### config.mk
export PLATFORM = asap7
export DESIGN_NAME = service_arbiter
export DESIGN_NICKNAME = d
export VERILOG_FILES = /design/src/rtl/service_arbiter_pkg.sv /design/src/rtl/sync_edge.sv /design/src/rtl/service_arbiter.sv
export SDC_FILE = /design/constraint.sdc
export NUM_CORES = 1
export LEC_CHECK = 0
export BUFFER_PORTS_ARGS = -buffer_cell BUFx2_ASAP7_75t_R
export CAP_MARGIN = 20
export CORE_AREA = 1 1 9.9 10.1
export CORNER = TC
export DETAILED_ROUTE_END_ITERATION = 16
export DIE_AREA = 0 0 10.9 11.1
export GPL_ROUTABILITY_DRIVEN = 0
export HOLD_SLACK_MARGIN = 15.0
export PLACE_DENSITY = 0.81
export SETUP_SLACK_MARGIN = 10.0
export SLEW_MARGIN = 40
export SYNTH_ARGS = -nofsm -noshare
export SYNTH_HDL_FRONTEND = slang
export SYNTH_SLANG_ARGS = --single-unit
### constraint.sdc
# times in ps, capacitances in fF
create_clock -name clk -period 319 [get_ports clk]
set_input_delay 15.95 -clock clk [delete_from_list [all_inputs] [get_ports clk]]
set_output_delay 15.95 -clock clk [all_outputs]
set_load 2 [all_outputs]
### src/rtl/service_arbiter_pkg.sv
// Shared codes and state encoding for the service arbiter and the blocks around it.
package service_arbiter_pkg;

  localparam int unsigned N_SVC  = 4;
  localparam int unsigned PUSH_W = 5;
  localparam int unsigned NUM_W  = 16;

  localparam logic [NUM_W-1:0] BLANK_NUM = 16'hFFFF;

  localparam logic [N_SVC-1:0] SERVICE1     = 4'b1000;
  localparam logic [N_SVC-1:0] SERVICE2     = 4'b0100;
  localparam logic [N_SVC-1:0] SERVICE3     = 4'b0010;
  localparam logic [N_SVC-1:0] SERVICE4     = 4'b0001;
  localparam logic [N_SVC-1:0] SERVICERESET = 4'b0000;

  typedef enum logic [2:0] {
    ST_IDLE  = 3'd0,
    ST_GRANT = 3'd1,
    ST_DONE  = 3'd2,
    ST_ERR   = 3'd3,
    ST_ALARM = 3'd4
  } state_e;

  // True when the switch word selects exactly one service.
  function automatic logic is_service(input logic [N_SVC-1:0] sw);
    case (sw)
      SERVICE1, SERVICE2, SERVICE3, SERVICE4: return 1'b1;
      default:                                return 1'b0;
    endcase
  endfunction

endpackage

### src/rtl/sync_edge.sv
// Two-flop synchronizer for one raw button followed by a registered rising-edge pulse.
module sync_edge (
  input  logic clk,
  input  logic resetn,
  input  logic d,
  output logic pulse
);

  logic meta;
  logic sync;
  logic sync_d;

  always_ff @(posedge clk or negedge resetn) begin
    if (!resetn) begin
      meta   <= 1'b0;
      sync   <= 1'b0;
      sync_d <= 1'b0;
      pulse  <= 1'b0;
    end else begin
      meta   <= d;
      sync   <= meta;
      sync_d <= sync;
      pulse  <= sync & ~sync_d;
    end
  end

endmodule

### src/rtl/service_arbiter.sv
// Grants the shared buttons/display/LEDs to one service chosen by the mode switches;
// an alarm match preempts everything and hands the I/O to service 4.
module service_arbiter
  import service_arbiter_pkg::*;
(
  input  logic                     clk,
  input  logic                     resetn,
  input  logic [N_SVC-1:0]         spdt_service,
  input  logic [PUSH_W-1:0]        push,
  input  logic                     alarm_hit,
  input  logic [N_SVC-1:0]         finish,
  input  logic [NUM_W-1:0]         cur_time,
  input  logic [N_SVC*NUM_W-1:0]   svc_num,
  input  logic [N_SVC*N_SVC-1:0]   svc_sel,
  output logic [N_SVC-1:0]         grant,
  output logic [N_SVC*PUSH_W-1:0]  push_svc,
  output logic [NUM_W-1:0]         disp_num,
  output logic [N_SVC-1:0]         disp_sel,
  output logic [N_SVC-1:0]         spdt_led,
  output logic                     error
);

  logic [N_SVC-1:0]  sw_meta;
  logic [N_SVC-1:0]  sw_sync;
  logic [PUSH_W-1:0] push_pulse;

  state_e            state_q;
  state_e            state_d;
  logic [N_SVC-1:0]  owner_q;
  logic [N_SVC-1:0]  owner_d;

  // Mode switches only need a level synchronizer.
  always_ff @(posedge clk or negedge resetn) begin
    if (!resetn) begin
      sw_meta <= '0;
      sw_sync <= '0;
    end else begin
      sw_meta <= spdt_service;
      sw_sync <= sw_meta;
    end
  end

  for (genvar b = 0; b < PUSH_W; b++) begin : g_push
    sync_edge u_sync_edge (
      .clk    (clk),
      .resetn (resetn),
      .d      (push[b]),
      .pulse  (push_pulse[b])
    );
  end

  always_ff @(posedge clk or negedge resetn) begin
    if (!resetn) begin
      state_q <= ST_IDLE;
      owner_q <= SERVICERESET;
    end else begin
      state_q <= state_d;
      owner_q <= owner_d;
    end
  end

  always_comb begin
    state_d  = state_q;
    owner_d  = owner_q;
    grant    = '0;
    error    = 1'b0;
    disp_num = cur_time;
    disp_sel = '0;
    push_svc = '0;

    // Alarm outranks every other transition, including a same-cycle finish.
    if (alarm_hit && (state_q != ST_ALARM)) begin
      state_d = ST_ALARM;
    end else begin
      case (state_q)
        ST_IDLE: begin
          if (sw_sync != SERVICERESET) begin
            if (is_service(sw_sync)) begin
              state_d = ST_GRANT;
              owner_d = sw_sync;
            end else begin
              state_d = ST_ERR;
            end
          end
        end
        ST_GRANT: begin
          if ((finish & owner_q) != SERVICERESET) begin
            state_d = ST_DONE;
          end else if (sw_sync == SERVICERESET) begin
            state_d = ST_IDLE;
          end else if (sw_sync != owner_q) begin
            state_d = ST_ERR;
          end
        end
        ST_DONE, ST_ERR: begin
          if (sw_sync == SERVICERESET) begin
            state_d = ST_IDLE;
          end
        end
        ST_ALARM: begin
          if (finish[0]) begin
            state_d = ST_DONE;
          end
        end
        default: state_d = ST_IDLE;
      endcase
    end

    case (state_q)
      ST_GRANT: grant = owner_q;
      ST_ALARM: grant = SERVICE4;
      ST_ERR: begin
        error    = 1'b1;
        disp_num = BLANK_NUM;
      end
      default: ;
    endcase

    // Route display slice, blink select and press pulses from/to the single owner.
    for (int unsigned i = 0; i < N_SVC; i++) begin
      if (grant[i]) begin
        disp_num                     = svc_num[i*NUM_W +: NUM_W];
        disp_sel                     = svc_sel[i*N_SVC +: N_SVC];
        push_svc[i*PUSH_W +: PUSH_W] = push_pulse;
      end
    end
  end

  assign spdt_led = grant;

endmodule

## Word-level counts from Yosys, hierarchy flattened

Cells that the tools add are included.

| operators by class | value |
|---|---|
| add/subtract/negate cells | 0 |
| $mul | 0 |
| div/mod/pow operators | 0 |
| magnitude comparators | 0 |
| equality and inequality tests | 14 |
| shifts and indexed selects | 0 |
| multiplexer cells | 28 |
| bitwise gates (word level) | 12 |
| reduce and logical (&&, ||, !) cells | 9 |

Operator list:

| cell | count |
|---|---|
| 2-to-1 mux 16 bit | 5 |
| 2-to-1 mux 3 bit | 7 |
| 2-to-1 mux 5 bit | 4 |
| 2-to-1 mux 4 bit | 4 |
| inequality test 3 bit, second input constant | 4 |
| one-hot mux 3 bit (4 select lines) | 1 |
| one-hot mux 4 bit (2 select lines) | 1 |
| AND reduction 4 bit | 2 |
| nonzero test 4 bit | 2 |
| equality test 3 x 2 -> 1 bit, second input constant | 2 |
| NOT 1 bit | 6 |
| AND 1 bit | 5 |
| 2-to-1 mux 1 bit | 5 |
| inequality test 5 bit, second input constant | 1 |
| AND 4 bit | 1 |
| equality test 4 x 1 -> 1 bit, second input constant | 1 |
| equality test 4 x 2 -> 1 bit, second input constant | 1 |
| equality test 4 x 3 -> 1 bit, second input constant | 1 |
| equality test 4 bit, second input constant | 1 |
| zero test 4 bit | 1 |
| inequality test 4 bit | 1 |
| OR reduction 4 bit | 1 |
| equality test 3 x 1 -> 1 bit, second input constant | 1 |
| equality test 3 bit, second input constant | 1 |
| 4 further kinds | 4 |

| storage, ports and cells | value |
|---|---|
| register bits after elaboration | 35 |
| bits in latches | 0 |
| memory bits (writable) | 0 |
| bits in read-only memories | 0 |
| input port bits | 112 |
| output and inout bits | 49 |
| memories kept | 0 |

## Logic depth before layout (Yosys ltp)

Gate-level depths: netlist of the first run.

| logic depth | value |
|---|---|
| depth in word-level cells | 10 |
| depth in mapped cells | 7 |

## Cells and area by module

A second synthesis of the first run with hierarchy kept.

| unflattened totals | value |
|---|---|
| cells, all modules | 289 |
| area total of the unflattened synthesis | 38.170 um^2 |

Modules (own cells, without submodules):

| module | instances | cells an instance | area an instance (um^2) | sequential area each (um^2) |
|---|---|---|---|---|
| service_arbiter | 1 | 244 | 28.766 | 5.686 |
| sync_edge | 5 | 9 | 1.881 | 1.516 |

## Least setup slack after synthesis of the first run

Ideal clock, no wire load.

| path | value |
|---|---|
| path kind | register -> output |
| from | reg state_q[2] |
| to | out disp_num[10] |
| data arrival time | 262.8 ps |
| required time | 303.0 ps |
| slack | 40.3 ps |
| stages on the path, launching flop included | 8 |
| path through | DFFASRHQNx1 -> NAND2x1 -> OR3x1 -> BUFx3 -> NAND2x2 -> BUFx4f -> AO21x1 -> OA21x2 |

| between the ends | value |
|---|---|
| word-level cells in the longest chain between the ends | 6 |
| elaborated cells between the ends (all ways) | 9 |
| those cells by class | 3 x eq/ne; 6 x mux |

Ends and longest elaborated chain:

| item | RTL line | source |
|---|---|---|
| from (decl) | service_arbiter.sv:27 | `state_e state_q;` |
| from (signal assigned) | service_arbiter.sv:57 | `state_q <= state_d;` |
| equality test 3 bit, or another cell as far along | service_arbiter.sv:109 | `case (state_q)` |
| one-hot mux 4 bit (2 select lines) or 2-to-1 mux 16 bit (tied branches) | service_arbiter.sv:109 |  |
| 2-to-1 mux 16 bit (3 in series) | service_arbiter.sv:121 | `if (grant[i]) begin` |
| 2-to-1 mux 16 bit * | service_arbiter.sv:121 |  |
| to (decl) | service_arbiter.sv:17 | `output logic [NUM_W-1:0] disp_num,` |

Mark *: on every way between the ends. The rest lies on a longest branch, timed or not.

## Worst setup path in the final report of the first run

| path | value |
|---|---|
| from | reg state_q[2] |
| to | out disp_num[7] |

Same word-level chain as after synthesis.

==> metrics.cfg, run 1 <==
[worst_hold_path]
worstHoldStart=alarm_hit
whs_endpoint=state_q[1]
hold_path_depth=5
hold_path_class=input pin to flop

[detailed_routing]
antenna_left=0
drcViolationCount=0
m2_length_um=371
routed-wl-m3_um=571
wl_m4_um=171
wl_per_cell_um=2.00
dr.pass1.iters=4
drt-total-wl_mm=1.17
drt_iter0_drc=88
viasPerCell=6.37
vias=3715

[final_layout]
multiInputGateArea_um2=19.6
postLayoutCellArea_um2=57.7
drive_above_1_share=0.652
area_growth_pct=62.4
seq_area_um2=13.3
nFillCells=383
antenna_cells=0
final_core_util=0.731
nets=628

[timing]
tightestPinTransition_ps=148
fin_ws_ps=-28.7
fin_skew_ps=6.03
fin_crit_sh=1.09
setup_viol=20
max_freq_ghz=2.88
fin_crit_ps=348
rsz0062_at_grt=true
report.final.hold_viol_count=0
hold_slack_ps=18.1
drv_slew=0
slew_headroom=0.539

[setup_path]
r2r_end=state_q[0]
r2r_slack_ps=19
crit_path_start=state_q[2]
path_class=flop to output port
r2r_cells=8
critPathLaunchType=flop
r2r-start=state_q[2]
cp-end-kind=output port
worstPathArrival_ps=332
cp.required_ps=303
cp_max_fo=8

[floorplan]
die_area_um2=121
chipHeight_um=11.1
ioPinCount=161
start_util=0.450
core-area_um2=78.9
die_x_um=10.9
core.rowCount=33

[power]
power_density_mw_per_mm2=15800
power_mw=0.913
p_leak_nw=49.2
vdd_drop_max_mv=5.18

[placement]
preCtsSetupSlack_ps=10.8
io_buffers=160
dpl.hpwl_um=813
place_area_um2=49.7

[clock_network]
ctsHtreeMaxLevel=2
ctsRootBufferMaster=BUFx2
cts_buffers=5
clock_sinks=35
clk_latency_ps=55
cts.clk_slew.worst_paths_ps=36
cts_tree=done
cts_buffer_depth=2

[logic_synthesis]
yosys-top-cells-count=DFFASRHQNx1 (35), OA21x2 (25), INVx1 (24)
ys_ff_latch=35
synth_top_area_cell=DFFASRHQNx1
syn_area_um2=35.5
synth_top_area_frac=0.374
synth.avg_cell_area_um2=0.136
synthFlopType=DFFASRHQNx1
synth_most_common_cell=DFFASRHQNx1
synthArstFlopShare=1.00
synth_cell_types=33
synthCells=262
yosys-top-cells-area=DFFASRHQNx1 (37%), OA21x2 (7.2%), OA22x2 (7.0%), OA211x2 (5.9%), OR3x1 (5.7%)
ys_warn_count=1
ys_seq_area_frac=0.374

[flow_run]
maxCapViolCount=0

[status]
violations=setup timing
outcome=complete, but fails checks

[global_route]
grt_pass1_vias=3520
grt_usage=0.115
grt_pass1_wl_mm=1.77
grt_max_degree=36
grt_remaining_overflow=0

## layout make-up
cell class	count	share of cell area
Tie cell	35	0.0265
Sequential cell	35	0.230
Tap cell	66	0.0334
Clock buffer	5	0.00632
Clock inverter	3	0.00834
Timing Repair Buffer	231	0.333
Inverter	27	0.0225
Multi-Input combinational cell	181	0.340
## placed cells by master (no fill, tap or decap)
| master | count |
|---|---|
| AND2x2 | 9 |
| AND3x1 | 2 |
| AND4x1 | 2 |
| AO211x2 | 1 |
| AO21x1 | 17 |
| AO21x2 | 1 |
| AO221x1 | 4 |
| AO22x1 | 3 |
| AO22x2 | 3 |
| AO31x2 | 1 |
| AOI21x1 | 2 |
| BUFx2 | 187 |
| BUFx3 | 20 |
| BUFx4f | 2 |
| BUFx6f | 27 |
| CKINVDCx5p33 | 1 |
| DFFASRHQNx1 | 35 |
| INVx1 | 22 |
| INVx2 | 2 |
| INVx3 | 4 |
| INVx4 | 1 |
| NAND2x1 | 12 |
| NAND2x2 | 5 |
| NOR2x1 | 20 |
| NOR2x2 | 1 |
| OA211x2 | 19 |
| OA21x2 | 25 |
| OA22x2 | 17 |
| OA31x2 | 1 |
| OAI21x1 | 1 |
| OR2x2 | 3 |
| OR3x1 | 22 |
| OR3x2 | 2 |
| OR4x1 | 3 |
| TIEHIx1 | 35 |
| XNOR2x2 | 1 |
| XOR2x2 | 4 |
## worst max-delay path: stages, from the launching register on
cell	delay, ps
DFFASRHQNx1	80
BUFx3	28
BUFx6f	17
NOR2x2	14
BUFx6f	25
OR3x1	31
OA211x2	37
OA21x2	26
BUFx6f	17
## logic make-up (layout without fill, tap and decap cells)
kind of cell / after synthesis / in the layout / share of synthesized area
AOI/OAI and AO/OA: 94 / 95 / 0.314
xor gates and xnor gates: 5 / 5 / 0.0226
buffers and inverters: 49 / 266 / 0.0878
DFF: 35 / 35 / 0.374
other: 1 / 35 / 0.00123
and+or+nand+nor: 78 / 81 / 0.201
## power by group
| part | switching [mW] | internal, mW | leakage, nW |
|---|---|---|---|
| combinational | 0.288 | 0.409 | 42.3 |
| sequential | 0.0178 | 0.128 | 6.21 |
| clock | 0.0487 | 0.0212 | 0.662 |
| total | 0.355 | 0.559 | 49.2 |
## worst max-delay path by stage
stage	to	slack, ps	depth (start not counted)
6_report	disp_num[7]	-29	8
5_1_grt	disp_num[7]	-36	8
4_1_cts	disp_num[14]	-24	6
3_5_place_dp	disp_num[8]	11	7
3_3_place_gp	disp_num[1]	19	6
2_1_floorplan	disp_num[10]	40	7
## layer usage
metal / vias up / share of wire / GRT usage
M1: 1396 / - / -
M2: 1899 / 0.32 / 0.229
M3: 358 / 0.49 / 0.246
M4: 62 / 0.15 / 0.0447
M5: 0 / 0.045 / 0.0369
M6: 0 / 0 / 0
M7: - / 0 / 0
## registers in the layout (all words and copies together), names as in the netlist
register,flops
g_push.u_sync_edge.meta,5
g_push.u_sync_edge.pulse,5
g_push.u_sync_edge.sync,5
g_push.u_sync_edge.sync_d,5
owner_q,4
sw_meta,4
sw_sync,4
state_q,3
## what timing repair did
action                                 4_1_cts  5_1_grt
hold buffers                                43        0
endpoints found under the hold margin       47        0
pin swaps                                   52       17
resized for setup                           52       14
setup endpoints to repair                   36       29
setup buffers                               14        2
gates cloned                                 6        2
## per-stage QoR
stage | TNS, ps | instances
2_1_floorplan | 0 | 296
3_3_place_gp | 0 | 509
3_5_place_dp | 0 | 509
4_1_cts | -417 | 579
5_1_grt | -649 | 583
6_report | -480 | 583
(Power assumes the default switching activity.)
==> inputs of run 2 (changes only) <==
Settings changed: REMOVE_ABC_BUFFERS set to 1.
==> run 2 against run 1 <==
Against the previous run:
- the flow still finishes with violations (setup timing)
- first-iteration DRC count increased by 51%
- die area is the same
- setup slack better by 7.7 ps
- clock skew decreased by 1.2 ps
- fmax increased by 2.3%
- critical path type unchanged
==> metrics.cfg, run 2 (synthesized netlist as in run 1, its figures left out) <==
[detailed_routing]
wl_per_cell_um=1.93  ; -3.7%
antenna_left=0  ; unchanged
vias=3615  ; -2.7%
drt-total-wl_mm=1.12  ; -4.2%
drt_iter0_drc=133  ; +51%
drcViolationCount=0  ; unchanged
dr.pass1.iters=3  ; -1
viasPerCell=6.23  ; -2.2%

[power]
power_density_mw_per_mm2=15700  ; -0.62%
vdd_drop_max_mv=5.00  ; -3.4%
p_leak_nw=51.0  ; +3.6%

[clock_network]
clk_latency_ps=53  ; -2 ps
cts_buffer_depth=2  ; unchanged
ctsRootBufferMaster=BUFx2
cts.clk_slew.worst_paths_ps=34  ; about the same
clock_sinks=35  ; unchanged
cts_tree=done
ctsHtreeMaxLevel=2  ; unchanged
cts_buffers=5  ; unchanged

[timing]
rsz0062_at_grt=true
report.final.hold_viol_count=0  ; unchanged
fin_ws_ps=-21.1  ; +7.69 ps
slew_headroom=0.520  ; -0.0191
fin_skew_ps=4.79  ; -1.24 ps
setup_viol=20  ; unchanged
max_freq_ghz=2.94  ; +2.3%
drv_slew=0  ; unchanged
fin_crit_sh=1.07  ; -0.0241
fin_crit_ps=340  ; -7.69 ps
tightestPinTransition_ps=154  ; +6.12 ps

[floorplan]
die_x_um=10.9  ; unchanged
ioPinCount=161  ; unchanged
die_area_um2=121  ; unchanged
chipHeight_um=11.1  ; unchanged
core.rowCount=33  ; unchanged
core-area_um2=78.9  ; unchanged
start_util=0.450  ; unchanged

[final_layout]
stdcell_count=580  ; -0.51%
area_growth_pct=63.5
nets=625  ; -0.48%
layout_common_cells=BUFx2 (182), DFFASRHQNx1 (35), TIEHIx1 (35), OA21x2 (25)
nFillCells=409  ; +6.8%
multiInputGateArea_um2=20.0  ; +2.0%
final_core_util=0.736  ; +0.00517
seq_area_um2=13.3  ; unchanged
drive_above_1_share=0.667  ; +0.0155
antenna_cells=0  ; unchanged
layout_commonest_cell=BUFx2

[setup_path]
cp.required_ps=303  ; about the same
path_class=flop to output port
worstPathArrival_ps=324  ; -8 ps
cp_max_fo=7  ; -1
critPathLaunchType=flop
r2r_cells=6  ; -2
cp-end-kind=output port

[worst_hold_path]
hold_path_class=input pin to asynchronous set/reset pin

[placement]
io_buffers=160  ; unchanged
dpl.hpwl_um=819  ; +0.78%
dp_cells=509  ; unchanged

[global_route]
grt_usage=0.112  ; -0.00303
grt_remaining_overflow=0  ; unchanged
grt_max_degree=36  ; unchanged
grt_pass1_vias=3500  ; -0.57%
grt_pass1_wl_mm=1.73  ; -2.0%

[status]
outcome=complete, but fails checks
violations=setup timing

[flow_run]
maxCapViolCount=0  ; unchanged

## run 2: cell type report
| type | instances | share of cell area |
|---|---|---|
| sequential | 35 | 0.228 |
| clock inverter | 2 | 0.00301 |
| tap | 66 | 0.0331 |
| multi-input combinational | 180 | 0.345 |
| tie | 35 | 0.0264 |
| clock buffer | 6 | 0.00979 |
| timing repair buffer | 229 | 0.332 |
| inverter | 27 | 0.0231 |
## run 2: per-layer routing
layer	global-route usage	wire [µm]	up-vias
M7	0	0	-
M6	0	0	0
M5	0.0282	36	0
M4	0.0319	154	59
M3	0.239	555	300
M2	0.242	372	1868
M1	-	-	1388
## run 2: critical path: stages, from the launching register on
cell	delay (ps)
DFFASRHQNx1	66
BUFx3	27
NAND2x2	12
OR3x2	46
BUFx6f	26
AND2x4	19
AO221x1	27
AO22x2	28
BUFx6f	18
## run 2: power by group
group	internal, mW	total [mW]	switching (mW)
registers	0.128	0.145	0.0164
logic	0.404	0.691	0.287
clock network	0.0323	0.0782	0.0458
## run 2: stage by stage
| step | total power [mW] | setup TNS (ps) | hold WS (ps) | setup WS [ps] | cell area [µm²] |
|---|---|---|---|---|---|
| 6_report | 0.914 | -364 | 10.7 | -21.1 | 58.1 |
| 5_1_grt | 0.943 | -574 | 18.2 | -30.5 | 58.1 |
| 3_5_place_dp | 0.685 | 0 | 21.4 | 20.4 | 49.6 |
| 3_3_place_gp | 0.679 | 0 | 21.3 | 22.3 | 49.6 |
| 4_1_cts | 0.889 | -339 | 15.6 | -18.0 | 56.7 |
| 2_1_floorplan | 0.528 | -912 | -5.21 | -54.4 | 35.1 |
## run 2: final timing paths
check | from | endpoint | slack [ps]
worst max-delay path | state_q[1] | disp_sel[1] | -21
worst min-delay path | resetn | state_q[1] | 11
worst max register to register | state_q[0] | owner_q[3] | 46
worst min register to register | sw_meta[0] | sw_sync[0] | 42
max in group asynchronous | resetn | g_push[1].u_sync_edge.pulse | 267
min in group clk | alarm_hit | state_q[1] | 18
## run 2: what timing repair did
| action | in CTS | in global routing |
|---|---|---|
| cloned | 7 | 0 |
| resized for setup | 61 | 27 |
| hold endpoints to repair | 47 | 0 |
| pin swaps | 38 | 12 |
| setup endpoints to repair | 29 | 32 |
| hold buffers | 42 | 0 |
| setup buffers | 11 | 3 |
